## config.mk

```make
export PLATFORM = ihp-sg13g2
export DESIGN_NAME = simon_key_sched
export DESIGN_NICKNAME = d
export VERILOG_FILES = /design/src/rtl/simon_pkg.sv /design/src/rtl/simon_ks_step.sv /design/src/rtl/simon_key_sched.sv
export SDC_FILE = /design/constraint.sdc
export NUM_CORES = 1
export LEC_CHECK = 0
export BUFFER_PORTS_ARGS = -buffer_cell sg13g2_buf_2
export CAP_MARGIN = 40
export CELL_PAD_IN_SITES_DETAIL_PLACEMENT = 1
export CELL_PAD_IN_SITES_GLOBAL_PLACEMENT = 2
export CORE_ASPECT_RATIO = 0.5
export CORE_MARGIN = 25
export CORE_UTILIZATION = 34
export DETAILED_ROUTE_END_ITERATION = 8
export PLACE_DENSITY_LB_ADDON = 0.2
export SKIP_LAST_GASP = 1
export SYNTH_ARGS = -nofsm -noshare
export SYNTH_HDL_FRONTEND = slang
export SYNTH_SLANG_ARGS = --single-unit
```

## constraint.sdc

```tcl
create_clock -name clk -period 1.4 [get_ports clk]
set_clock_uncertainty 0.05 [all_clocks]
set_input_delay 0.07 -clock clk [delete_from_list [all_inputs] [get_ports clk]]
set_output_delay 0.07 -clock clk [all_outputs]
set_load 0.005 [all_outputs]
```

## src/rtl/simon_pkg.sv

```systemverilog
// rtl/simon_pkg.sv - SIMON 32/64 key schedule constants, state encoding and z0 lookup
package simon_pkg;

   localparam int KS_WORD  = 16;
   localparam int KS_M     = 4;
   localparam int KS_CNT_W = 6;
   localparam logic [KS_WORD-1:0] C_CONST = 16'hFFFC;

   // z0 with bit 0 = first sequence bit (two copies of the period-31 pattern)
   localparam logic [61:0] Z0_SEQ =
      62'b0110011100001101010010001011111_0110011100001101010010001011111;

   typedef enum logic [1:0] {
      KS_IDLE   = 2'd0,
      KS_PRIME  = 2'd1,
      KS_EMIT_F = 2'd2,
      KS_EMIT_R = 2'd3
   } ks_state_e;

   function automatic logic z0_bit(input logic [KS_CNT_W-1:0] idx);
      return (idx < 6'd62) ? Z0_SEQ[idx] : 1'b0;
   endfunction

endpackage

```

## src/rtl/simon_ks_step.sv

```systemverilog
// rtl/simon_ks_step.sv - combinational SIMON 32/64 key-schedule step, forward or inverse
// Window packing is {w3,w2,w1,w0}; forward yields k[i+4], inverse yields k[j-4].
module simon_ks_step
   import simon_pkg::*;
(
   input  logic                      dir_i,
   input  logic [KS_M*KS_WORD-1:0]   win_i,
   input  logic                      z_i,
   output logic [KS_WORD-1:0]        new_o
);

   logic [KS_WORD-1:0] w0, w1, w2, w3;
   logic [KS_WORD-1:0] rot_src, xor_src, base, t;

   always_comb begin
      w0 = win_i[15:0];
      w1 = win_i[31:16];
      w2 = win_i[47:32];
      w3 = win_i[63:48];
      // inverse reuses the forward relation solved for the oldest word
      if (dir_i) begin
         rot_src = w2;
         xor_src = w0;
         base    = w3;
      end else begin
         rot_src = w3;
         xor_src = w1;
         base    = w0;
      end
      t     = {rot_src[2:0], rot_src[15:3]} ^ xor_src;
      t     = t ^ {t[0], t[15:1]};
      new_o = base ^ t ^ {15'd0, z_i} ^ C_CONST;
   end

endmodule

```

## src/rtl/simon_key_sched.sv

```systemverilog
// rtl/simon_key_sched.sv - SIMON 32/64 round-key streamer, encrypt or decrypt order
// Define SIMON_KS_REV_CACHE_EN to keep the end window so repeat decrypts skip priming.
module simon_key_sched
   import simon_pkg::*;
#(
   parameter int ROUNDS = 32
) (
   input  logic        clk,
   input  logic        rst,
   input  logic        start_i,
   input  logic        abort_i,
   input  logic        mode_i,
   input  logic [63:0] key_i,
   output logic [15:0] rk_data_o,
   output logic [4:0]  rk_round_o,
   output logic        rk_valid_o,
   input  logic        rk_ready_i,
   output logic        rk_last_o,
   output logic        busy_o,
   output logic        done_o
);

   localparam logic [KS_CNT_W-1:0] LAST_RND  = KS_CNT_W'(ROUNDS - 1);
   localparam logic [KS_CNT_W-1:0] FILL_RND  = KS_CNT_W'(ROUNDS - 4);
   localparam logic [KS_CNT_W-1:0] PRIME_END = KS_CNT_W'(ROUNDS - 5);

   ks_state_e             state_q, state_d;
   logic [63:0]           win_q, win_d;
   logic [KS_CNT_W-1:0]   cnt_q, cnt_d;
   logic                  done_q, done_d;
   logic                  step_dir, step_z;
   logic [KS_CNT_W-1:0]   z_idx;
   logic [15:0]           step_new;
   logic                  cache_hit;
   logic [63:0]           cache_win;

   simon_ks_step u_step (
      .dir_i (step_dir),
      .win_i (win_q),
      .z_i   (step_z),
      .new_o (step_new)
   );

   // z0 is indexed by the absolute round of the word being retired/created
   assign step_dir = (state_q == KS_EMIT_R);
   assign z_idx    = step_dir ? cnt_q - 6'd4 : cnt_q;
   assign step_z   = z0_bit(z_idx);

   assign rk_valid_o = (state_q == KS_EMIT_F) || (state_q == KS_EMIT_R);
   assign busy_o     = (state_q != KS_IDLE);
   assign done_o     = done_q;
   assign rk_round_o = rk_valid_o ? cnt_q[4:0] : 5'd0;
   assign rk_last_o  = ((state_q == KS_EMIT_F) && (cnt_q == LAST_RND)) ||
                       ((state_q == KS_EMIT_R) && (cnt_q == '0));

   always_comb begin
      rk_data_o = '0;
      case (state_q)
         KS_EMIT_F: rk_data_o = win_q[15:0];
         KS_EMIT_R: rk_data_o = win_q[63:48];
         default:   rk_data_o = '0;
      endcase
   end

   always_comb begin
      state_d = state_q;
      win_d   = win_q;
      cnt_d   = cnt_q;
      done_d  = 1'b0;
      case (state_q)
         KS_IDLE: begin
            if (start_i && !abort_i) begin
               win_d = key_i;
               cnt_d = '0;
               if (!mode_i) begin
                  state_d = KS_EMIT_F;
               end else if (cache_hit) begin
                  win_d   = cache_win;
                  cnt_d   = LAST_RND;
                  state_d = KS_EMIT_R;
               end else begin
                  state_d = KS_PRIME;
               end
            end
         end
         KS_PRIME: begin
            win_d = {step_new, win_q[63:16]};
            cnt_d = cnt_q + 6'd1;
            if (cnt_q == PRIME_END) begin
               cnt_d   = LAST_RND;
               state_d = KS_EMIT_R;
            end
         end
         KS_EMIT_F: begin
            if (rk_ready_i) begin
               win_d = {step_new, win_q[63:16]};
               cnt_d = cnt_q + 6'd1;
               if (cnt_q == LAST_RND) begin
                  state_d = KS_IDLE;
                  done_d  = 1'b1;
               end
            end
         end
         KS_EMIT_R: begin
            if (rk_ready_i) begin
               win_d = {win_q[47:0], (cnt_q < 6'd4) ? 16'h0000 : step_new};
               cnt_d = cnt_q - 6'd1;
               if (cnt_q == '0) begin
                  state_d = KS_IDLE;
                  done_d  = 1'b1;
               end
            end
         end
         default: state_d = KS_IDLE;
      endcase
      if (abort_i) begin
         state_d = KS_IDLE;
         done_d  = 1'b0;
      end
   end

   always_ff @(posedge clk) begin
      if (rst) begin
         state_q <= KS_IDLE;
         win_q   <= '0;
         cnt_q   <= '0;
         done_q  <= 1'b0;
      end else begin
         state_q <= state_d;
         win_q   <= win_d;
         cnt_q   <= cnt_d;
         done_q  <= done_d;
      end
   end

`ifdef SIMON_KS_REV_CACHE_EN
   logic [63:0] key_q, tag_q, cwin_q;
   logic        cache_vld_q;
   logic        fill_prime, fill_emit;

   // the end window exists right after the last prime step, or mid-encrypt at round R-4
   assign fill_prime = (state_q == KS_PRIME) && (cnt_q == PRIME_END) && !abort_i;
   assign fill_emit  = (state_q == KS_EMIT_F) && (cnt_q == FILL_RND) && !abort_i;
   assign cache_hit  = cache_vld_q && (key_i == tag_q);
   assign cache_win  = cwin_q;

   always_ff @(posedge clk) begin
      if (rst) begin
         key_q       <= '0;
         tag_q       <= '0;
         cwin_q      <= '0;
         cache_vld_q <= 1'b0;
      end else begin
         if ((state_q == KS_IDLE) && start_i) begin
            key_q <= key_i;
         end
         if (fill_prime || fill_emit) begin
            cache_vld_q <= 1'b1;
            tag_q       <= key_q;
            cwin_q      <= fill_prime ? win_d : win_q;
         end
      end
   end
`else
   assign cache_hit = 1'b0;
   assign cache_win = '0;
`endif

endmodule
```

==> impl_results.md, run 1 <==
* Final ANT Viol Nets at 0
* Worst-path clk slew at 0.03 ns
* DRT Metal2 WL at 20100 µm
* Placer Congestion at between 0.4 and 0.5
* Worst IR Drop VDD at 6.75 mV
* Sum of buffers and inverters on the critical path at 2
* Final instance area at 15900 µm²
* WHS Path Cells at 5
* Min Tclk post-route at 1.55 ns
* Slew headroom at around 88%
* Failing checks: max-fanout violations, negative setup slack
* Status: finished, violations left
* CP top delay family: simple AND/OR/NAND/NOR gates
* Vias in the first global route at between 7k and 8k
* Pwr Total at slightly above 7 mW
* Post-layout util at 46.4%
* Hold WS at 0.0249 ns
* Core ar. at 34200 µm²
* Tap Count at 0
* DR WL Metal3 at 16800 µm
* Cells after Synth at 926
* DRC at 0
* Via Count at ~7k
* WS Path Type: reg2reg
* DRT Pass-1 Iters at 4
* Max-fanout violation count at 1
* First-pass GRT wire length at 57300 µm
* Worst Setup End Kind: flip-flop
* Most frequent cells in the layout: 155 x nand2_1, 147 x buf_1, 132 x buf_2, 107 x nor2_1, 103 x a21oi_1
* Nets at approximately 1.3k
* Die area at 58200 µm²
* Final hold viol count at 0
* Power Dens Cells at 443 nW/µm²
* Max-cap violations at 0
* Post-Place Cell Area at 14200 µm²
* Crit path DAT at 1.68 ns
* CTS Buf Count at 17
* Period utilisation layout at 110%
* Highest Clock Rate at roughly 650 MHz
* Synthesized cell area at 12100 µm²
* Num rows at 34
* Longest Clk Path Bufs at 2
* Slew @ Worst Pin at 0.289 ns
* Clock latency on the worst-skew pair at 0.30 ns
* H-tree depth at 4
* Clock Root Buffer: buf_8
* Synth Warn # at 1
* Clock sinks at 73
* DR iter-0 viols at approximately 290
* Hpwl dp at a little over 30000 µm
* IO Count at 95
* Die Width at 317 µm
* WL/cell at ~30 µm
* DIE HEIGHT at 184 µm
* All-Layer GR Usage at 8.49%
* Final setup violation count at 27
* Max Fanout on Critical Path at 5
* Unrepaired setup endpoints after global routing: yes
* CTS tree: done
* # diodes at 0
* Top layer used by detailed routing: Metal4
* Layout cell share with drive strength beyond 1 at 19.8%
* Initial antenna violation count at 0
* Most common cell after layout, fill and taps aside: nand2_1
* Leakage at 1120 nW
* Fillers at 2539
* Worst path depth at 9
* Routed wire length at 37900 µm
* Tightest Hold Check Type: in2reg
* Cell Chain, Critical Path: and2_2 > buf_8 > nand3_1 > a21oi_2 > nor4_2 > a221oi_1 > buf_2 > mux2_1 > or2_1
* Slowest stage cell, crit path: a221oi_1
* Largest net degree at the start of global routing at 17
* Synth Area per Inst at 13.1 µm²
* #FFs+latches synth at 73
* Routed wl Metal4 at 989 µm
* R2R depth at 9
* Initial Util at 35.4%
* Final worst slack at -0.146 ns
* Setup TNS at -1.29 ns
* CP Launch Type: flip-flop
* Grt ovf at 0
* Crit-path max cell delay at 0.23 ns
* WP data required at about 1.5 ns
* Max Slew Vio Count at 0
* Synth cell types at 41
* DR vias/cell at 5.79
* Seq/Total Area, Yosys at around 30%
* Area Overhead vs Synth at 31.0%
* Port-buffer cells at 94
-- power by group --
group          internal, mW  switching, mW  total, mW
logic                 0.641          0.735       1.38
registers              3.01          0.127       3.14
clock network          1.72          0.801       2.53
-- kinds of logic after synthesis --
logic type,count (synthesis),share of synthesized area (%)
AOI/OAI and AO/OA,244,20.8
and+or+nand+nor,366,24.3
DFF,73,29.5
xor gates and xnor gates,83,9.94
muxes,26,3.92
buffers and inverters,133,11.5
other,1,0.0599
-- cell type report --
type                    count  area (µm²)  share of cell area [%]
clock buffers              17         749                    4.72
clock inverters             7        38.1                   0.240
inverters                  13         125                   0.788
multi-input cells         719        7240                    45.6
flip-flops and latches     73        3590                    22.6
tie cells                  73         530                    3.34
repair buffers            342        3610                    22.7
-- per-layer routing --
layer	track usage [%]	vias up
Metal4	0.148	0
Metal2	20.8	3332
Metal5	0	-
Metal3	13.8	114
Metal1	-	3753
-- worst reg2reg max path, stage delays in order, from the launching register on --
cell and delay [ns]:
dfrbpq_2 0.20, and2_2 0.15, buf_8 0.09, nand3_1 0.15, a21oi_2 0.11, nor4_2 0.05
a221oi_1 0.23, buf_2 0.15, mux2_1 0.16, or2_1 0.10
-- sequential cells by signal (all words and copies together), names as in the netlist --
name and count:
win_q 64, cnt_q 6, state_q 2, done_o 1
-- repair_timing --
action | CTS | global route
hold buffers | 8 | 0
hold endpoints to repair | 11 | 0
gates resized for setup | 55 | 41
pin swaps | 43 | 27
endpoints found under the setup margin | 80 | 85
setup buffers | 12 | 14
-- path summary, 6_finish.rpt --
| check | to | slack, ns | startpoint |
|---|---|---|---|
| max | win_q[48] | -0.15 | state_q[1] |
| min | win_q[46] | 0.02 | key_i[46] |
| max reg2reg | win_q[48] | -0.15 | state_q[1] |
| min reg2reg | win_q[19] | 0.30 | win_q[19] |
-- Yosys cell counts --
master / n / area (µm²)
or4_1: 1 / 14.5
nor2_2: 5 / 54.4
buf_2: 16 / 145
nand2_1: 160 / 1160
inv_8: 1 / 18.1
mux2_2: 2 / 39.9
nand2_2: 1 / 10.9
nor2b_2: 1 / 12.7
and4_1: 3 / 43.5
nand2b_1: 8 / 72.6
nor2b_1: 1 / 9.07
dfrbpq_1: 73 / 3580
a21oi_2: 1 / 14.5
nand3_1: 23 / 209
inv_16: 1 / 34.5
a21oi_1: 111 / 1010
tiehi: 1 / 7.26
buf_16: 3 / 136
a221oi_1: 33 / 479
buf_4: 3 / 43.5
and3_1: 5 / 63.5
a21o_1: 19 / 241
nor4_1: 2 / 21.8
a22oi_1: 27 / 293
nor3_1: 8 / 72.6
nand2b_2: 1 / 14.5
xor2_1: 32 / 464
or2_1: 3 / 27.2
nor4_2: 1 / 21.8
mux2_1: 24 / 435
nand3b_1: 2 / 25.4
nand4_1: 17 / 185
o21ai_1: 53 / 481
or3_1: 1 / 12.7
nor2_1: 110 / 798
buf_1: 83 / 602
inv_1: 10 / 54.4
xnor2_1: 51 / 740
and2_1: 13 / 118
buf_8: 15 / 354
inv_2: 1 / 7.26
-- per-stage QoR --
stage | worst slack, ns | instances
after floorplan | -0.0220 | 998
after global placement | -0.177 | 1186
after detailed placement | -0.174 | 1186
after CTS | -0.142 | 1230
after global routing | -0.227 | 1244
final | -0.146 | 1244
Power figures use the tool's default switching activity.
==> run 2, diff against run 1 <==
- ABC_AREA: default -> 1
- CORE_UTILIZATION: 34 -> 33
==> impl_results.md, run 2 <==
* Status: finished, violations left
* Failing checks: max-fanout violations, negative setup slack
* WHS Path Cells at 5
* Via Count at 6429
* DRC at 0
* Die area at slightly above 50000 µm²
* Slew @ Worst Pin at 0.290 ns
* CTS Buf Count at 17
* Hpwl dp at 24300 µm
* CP Launch Type: flip-flop
* Most common cell after layout, fill and taps aside: buf_2
* Seq/Total Area, Yosys at between 30% and 40%
* Worst Setup End Kind: flip-flop
* Port-buffer cells at 94
* WP data required at 1.51 ns
* R2R depth at 11
* Synth Warn # at 1
* Max reg flops at 64
* Max-cap violations at 0
* Clock latency on the worst-skew pair at 0.30 ns
* Layout cell share with drive strength beyond 1 at 21.8%
* Synth top area cells: dfrbpq_1 36%, o21ai_1 11%, nand2_1 9.6%, a221oi_1 8.7%, a21oi_1 8.3%
* Tightest Hold Check Type: in2reg
* Largest Register: win_q
* Nets at 1214
* Post-layout util at 50.4%
* WS Path Type: reg2reg
* Initial Util at 33.8%
* WL/cell at 27.2 µm
* Final Non-Filler Cells at 1149
* Power Internal at about 5.4 mW
* Share of the synthesized area in the top cell type at a little over a third
* Num rows at 32
* Area leader, netlist: dfrbpq_1
* Placer Congestion at 0.468
* Die Width at 297 µm
* DR vias/cell at 5.60
* Switching power at roughly 1.6 mW
* Vias in the first global route at slightly below 7k
* Slew headroom at 88.4%
* Worst IR Drop VDD at 15.9 mV
* Longest Clk Path Bufs at 2
* Most frequent cell after synthesis: nand2_1
* DP Worst Slack at -0.185 ns
* Routed wire length at 31200 µm
* Top layer used by detailed routing: Metal4
* DR iter-0 viols at 279
* Most frequent cells in the layout: 125 x buf_2, 121 x buf_1, 118 x o21ai_1, 109 x nand2_1, 83 x a21oi_1
* Max-fanout violation count at 1
* Clk pwr share at a little over a third
* Clock sinks at 73
* Crit path DAT at about 1.7 ns
* Final setup violation count at 39
* H-tree depth at 4
* Cells after Synth at 767
* IO Count at 95
* Tap Count at 0
* Top FF cell, synth: dfrbpq_1
* CTS tree: done
* Grt ovf at 0
* Sequential Power Share at 45.0%
* Power Dens Cells at 468 nW/µm²
* Synth cell types at 30
* Area Overhead vs Synth at 49.2%
* Sw Ratio at 23.1%
* Initial antenna violation count at 0
* Leakage at 913 nW
* Clock Root Buffer: buf_8
* Final worst slack at -0.172 ns
* First-pass GRT wire length at 47400 µm
* R2R Setup Slk at -0.17 ns
* Core ar. at a little under 30000 µm²
* Gate power share at 19.0%
* Worst-path clk slew at 0.03 ns
* DIE HEIGHT at roughly 170 µm
* Pwr Total at between 7 and 8 mW
* Final hold viol count at 0
* DRT Pass-1 Iters at 4
* Cells after DPL at 1042
* #FFs+latches synth at between 70 and 80
* Min Tclk post-route at ~1.6 ns
* Routed wl Metal4 at 334 µm
* Highest Clock Rate at 636 MHz
* Top Registers: win_q: 64 flops, cnt_q: 6 flops, state_q: 2 flops
* Max Slew Vio Count at 0
* # diodes at 0
* All-Layer GR Usage at 7.86%
* Setup TNS at -3.78 ns
* Max Fanout on Critical Path at 6
* Unrepaired setup endpoints after global routing: yes
* Largest net degree at the start of global routing at 17
* Synth Area per Inst at 13.1 µm²
* DR WL Metal3 at 12800 µm
* Post-synth top cells: 133 x nand2_1, 118 x o21ai_1, 92 x a21oi_1
* Period utilisation layout at 112%
* Synthesized cell area at 10100 µm²
* Final ANT Viol Nets at 0
* DRT Metal2 WL at 18100 µm
[run 2: final timing paths]
kind | start | to
setup / recovery | state_q[0] | win_q[15]
hold / removal | key_i[2] | win_q[2]
setup reg to reg | state_q[0] | win_q[15]
hold reg to reg | win_q[10] | win_q[10]
[run 2: routing by layer]
| metal | vias to the layer above | GRT usage, % |
|---|---|---|
| Metal1 | 3384 | - |
| Metal5 | - | 0 |
| Metal3 | 79 | 12.0 |
| Metal4 | 0 | 0.0828 |
| Metal2 | 2966 | 20.2 |
[run 2: power groups by stage]
stage                     combinational, mW  clock (mW)  sequential [mW]
final                                  1.34        2.52             3.16
after global routing                   1.47        2.65             3.18
after CTS                              1.27        2.56             3.16
after detailed placement               1.15           0             3.18
after global placement                 1.13           0             3.18
after floorplan                       0.737           0             3.14
[run 2: final cells by class]
cell class / count / area (µm²)
Sequential cell: 73 / 3580
Inverter: 63 / 379
Tie cell: 73 / 530
Clock inverter: 7 / 38.1
Fill cell: 2167 / 14800
Multi-Input combinational cell: 565 / 5590
Timing Repair Buffer: 351 / 4150
Clock buffer: 17 / 749
[run 2: logic make-up (layout without fill, tap and decap cells)]
| group | Yosys count | in the layout | share of synthesized area (%) |
|---|---|---|---|
| compound gates | 274 | 274 | 28.1 |
| simple gates | 239 | 239 | 18.3 |
| buf+inv | 128 | 438 | 10.5 |
| flops | 73 | 73 | 35.5 |
| xor+xnor | 52 | 52 | 7.50 |
| other cells | 1 | 73 | 0.0721 |
[run 2: worst max-delay path, stage by stage, from the launching register on]
cell	delay (ns)
dfrbpq_2	0.19
nand2_2	0.08
buf_2	0.10
buf_8	0.09
buf_8	0.08
o21ai_1	0.14
xor2_1	0.18
buf_2	0.12
xnor2_1	0.10
xnor2_1	0.12
nand2_1	0.07
a221oi_1	0.12
[run 2: stage by stage]
step	area, µm²	hold slack [ns]
3_5_place_dp	12300	0.194
5_1_grt	15000	0.00738
4_1_cts	14400	0.000122
2_1_floorplan	10600	0.0979
6_report	15000	0.0126
3_3_place_gp	12300	0.195
[run 2: repair_timing]
action / CTS / global route
endpoints found under the hold margin: 52 / 1
gates resized for setup: 70 / 67
endpoints found under the setup margin: 72 / 69
pin swaps: 31 / 40
hold buffers: 51 / 1
setup buffers: 15 / 20
==> run 3, diff against run 2 <==
--- a/config.mk
+++ b/config.mk
@@ -15,4 +15,5 @@
 export CORE_UTILIZATION = 33
 export DETAILED_ROUTE_END_ITERATION = 8
+export GPL_TIMING_DRIVEN = 0
 export PLACE_DENSITY_LB_ADDON = 0.2
 export SKIP_LAST_GASP = 1
==> constraint.sdc (replaced) <==
create_clock -name clk -period 1.4 [get_ports clk]
set_clock_uncertainty 0.05 [all_clocks]
set_input_delay 0.14 -clock clk [delete_from_list [all_inputs] [get_ports clk]]
set_output_delay 0.14 -clock clk [all_outputs]
set_load 0.005 [all_outputs]
==> impl_results.md, run 3 (synthesis results as in run 2) <==
* Longest Clk Path Bufs at 2
* DIE HEIGHT at 173 µm
* IO Count at 95
* Hold Crit Start: key_i[38]
* R2R depth at 15
* WL/cell at 40.5 µm
* Failing checks: max-fanout violations, negative setup slack
* Max Fanout on Critical Path at 6
* Die Width at 297 µm
* Die area at just over 50000 µm²
* Worst-path clk slew at 0.03 ns
* Unrepaired setup endpoints after global routing: yes
* First-pass GRT wire length at 61700 µm
* R2R Setup Slk at -0.57 ns
* Period utilisation layout at 140%
* Max Slew Vio Count at 0
* Max-cap violations at 0
* Highest Clock Rate at a little over 500 MHz
* Hpwl dp at 32100 µm
* Initial antenna violation count at 0
* Vias in the first global route at ~7.1k
* Num rows at 32
* Power Dens Cells at 446 nW/µm²
* Tap Count at 0
* Initial Util at 33.8%
* Crit-path max cell delay at 0.20 ns
* Final worst slack at -0.565 ns
* Tightest Hold Check Type: in2reg
* DRT Pass-1 Iters at 4
* DR iter-0 viols at 606
* DP Worst Slack at -2.07 ns
* Cells after DPL at 992
* Pwr Total at 7.18 mW
* Routed wire length at ~45000 µm
* Area Overhead vs Synth at 59.9%
* Port-buffer cells at 93
* RR Endpoint: win_q[3]
* Final hold viol count at 0
* Clock Root Buffer: buf_8
* Worst Setup End Kind: flip-flop
* CP Launch Type: flip-flop
* H-tree depth at 4
* Largest net degree at the start of global routing at 17
* Crit path DAT at 2.09 ns
* DRC at 0
* Nets at roughly 1.2k
* Hold path endpoint: win_q[38]
* Final setup violation count at 86
* Cell Chain, Critical Path: nand2_2 > buf_16 > buf_16 > buf_16 > buf_2 > buf_16 > buf_16 > buf_2 > o21ai_1 > xnor2_1 > buf_1 > xnor2_1 > xnor2_1 > nand2_1 > a21oi_2
* Grt ovf at 0
* Final Non-Filler Cells at 1122
* Worst reg2reg path startpoint: state_q[1]
* Max reg flops at 64
* Largest Register: win_q
* Min Tclk post-route at 1.97 ns
* CTS Buf Count at 17
* Status: finished, violations left
* Most common cell after layout, fill and taps aside: buf_2
* Core ar. at 29800 µm²
* CTS tree: done
* Slew headroom at 86.1%
* Clock sinks at 73
* WP data required at roughly 1.5 ns
* Max-fanout violation count at 1
* DR vias/cell at 6.48
* Top Registers: win_q: 64 flops, cnt_q: 6 flops, state_q: 2 flops
* Post-layout util at 54.0%
* Leakage at 893 nW
* Most frequent cells in the layout: 132 x buf_2, 118 x o21ai_1, 104 x nand2_1, 89 x buf_1, 76 x a21oi_1
* Layout cell share with drive strength beyond 1 at 28.7%
* WS Path Type: reg2reg
* # diodes at 0
* Slowest stage cell, crit path: dfrbpq_2
* Placer Congestion at 0.472
* WHS Path Cells at 3
* Cell repeated most along the worst path: buf_16
* Via Count at 7275
* Worst IR Drop VDD at 8.09 mV
* Slew @ Worst Pin at 0.349 ns
* All-Layer GR Usage at around 11%
* Final ANT Viol Nets at 0
* Clock latency on the worst-skew pair at 0.30 ns
run 3: changes by cell type in the layout (fill, tap and decap cells not counted), moves of 6 or more:
cell	previous run	this run
a21oi_1	83	76
a21oi_2	10	17
buf_1	121	89
buf_16	23	66
buf_2	125	132
buf_4	13	22
dlygate4sd3_1	52	2
nor2_1	56	50
nor2_2	9	15
run 3: final cells by class:
| cell class | instances | area (µm²) |
|---|---|---|
| sequential | 73 | 3580 |
| clock buffer | 17 | 749 |
| clock inverter | 7 | 38.1 |
| inverter | 63 | 365 |
| fill | 2058 | 13700 |
| timing repair buffer | 265 | 4140 |
| tie | 73 | 530 |
| multi-input combinational | 565 | 5670 |
| buffer | 59 | 1010 |
run 3: worst max path at each step:
| stage | start | end | slack [ns] |
|---|---|---|---|
| detailed placement | state_q[1] | win_q[42] | -2.07 |
| global route | state_q[1] | win_q[3] | -0.70 |
| CTS | state_q[0] | win_q[57] | -0.49 |
| floorplan | state_q[0] | win_q[57] | 0.005 |
| finish | state_q[1] | win_q[3] | -0.57 |
| global placement | state_q[1] | win_q[11] | -0.46 |
run 3: metrics by stage:
step | hold WS, ns | area [µm²] | setup TNS, ns
final | 0.0244 | 16100 | -35.13
after global routing | 0.00523 | 16100 | -45.19
after CTS | 0.00315 | 15300 | -30.50
after detailed placement | 0.267 | 11900 | -138.40
after global placement | 0.245 | 11400 | -26.75
after floorplan | 0.168 | 10600 | 0
run 3: worst max-delay path, delay by kind of cell (launching register included):
kind,cells,cell delay (ns)
xor+xnor,3,0.44
buf+inv,8,0.71
flops,1,0.20
compound gates,2,0.23
simple gates,2,0.20
run 3: timing repair:
action | CTS | global route
setup buffers | 76 | 37
setup endpoints to repair | 90 | 91
hold buffers | 2 | 0
hold endpoints to repair | 3 | 0
gates resized for setup | 258 | 81
pin swaps | 66 | 69
run 3: metal layers:
metal | vias up | routed length [µm] | track usage, %
Metal1 | 3339 | - | -
Metal2 | 3501 | 22400 | 26.9
Metal4 | 14 | 3480 | 0.497
Metal3 | 421 | 19400 | 17.5
Metal5 | - | 111 | 0
run 3: power breakdown:
| group | total, mW | internal [mW] | switching [mW] |
|---|---|---|---|
| Sequential | 3.17 | 3.06 | 0.112 |
| Combinational | 1.45 | 0.581 | 0.871 |
| Clock | 2.56 | 1.73 | 0.833 |
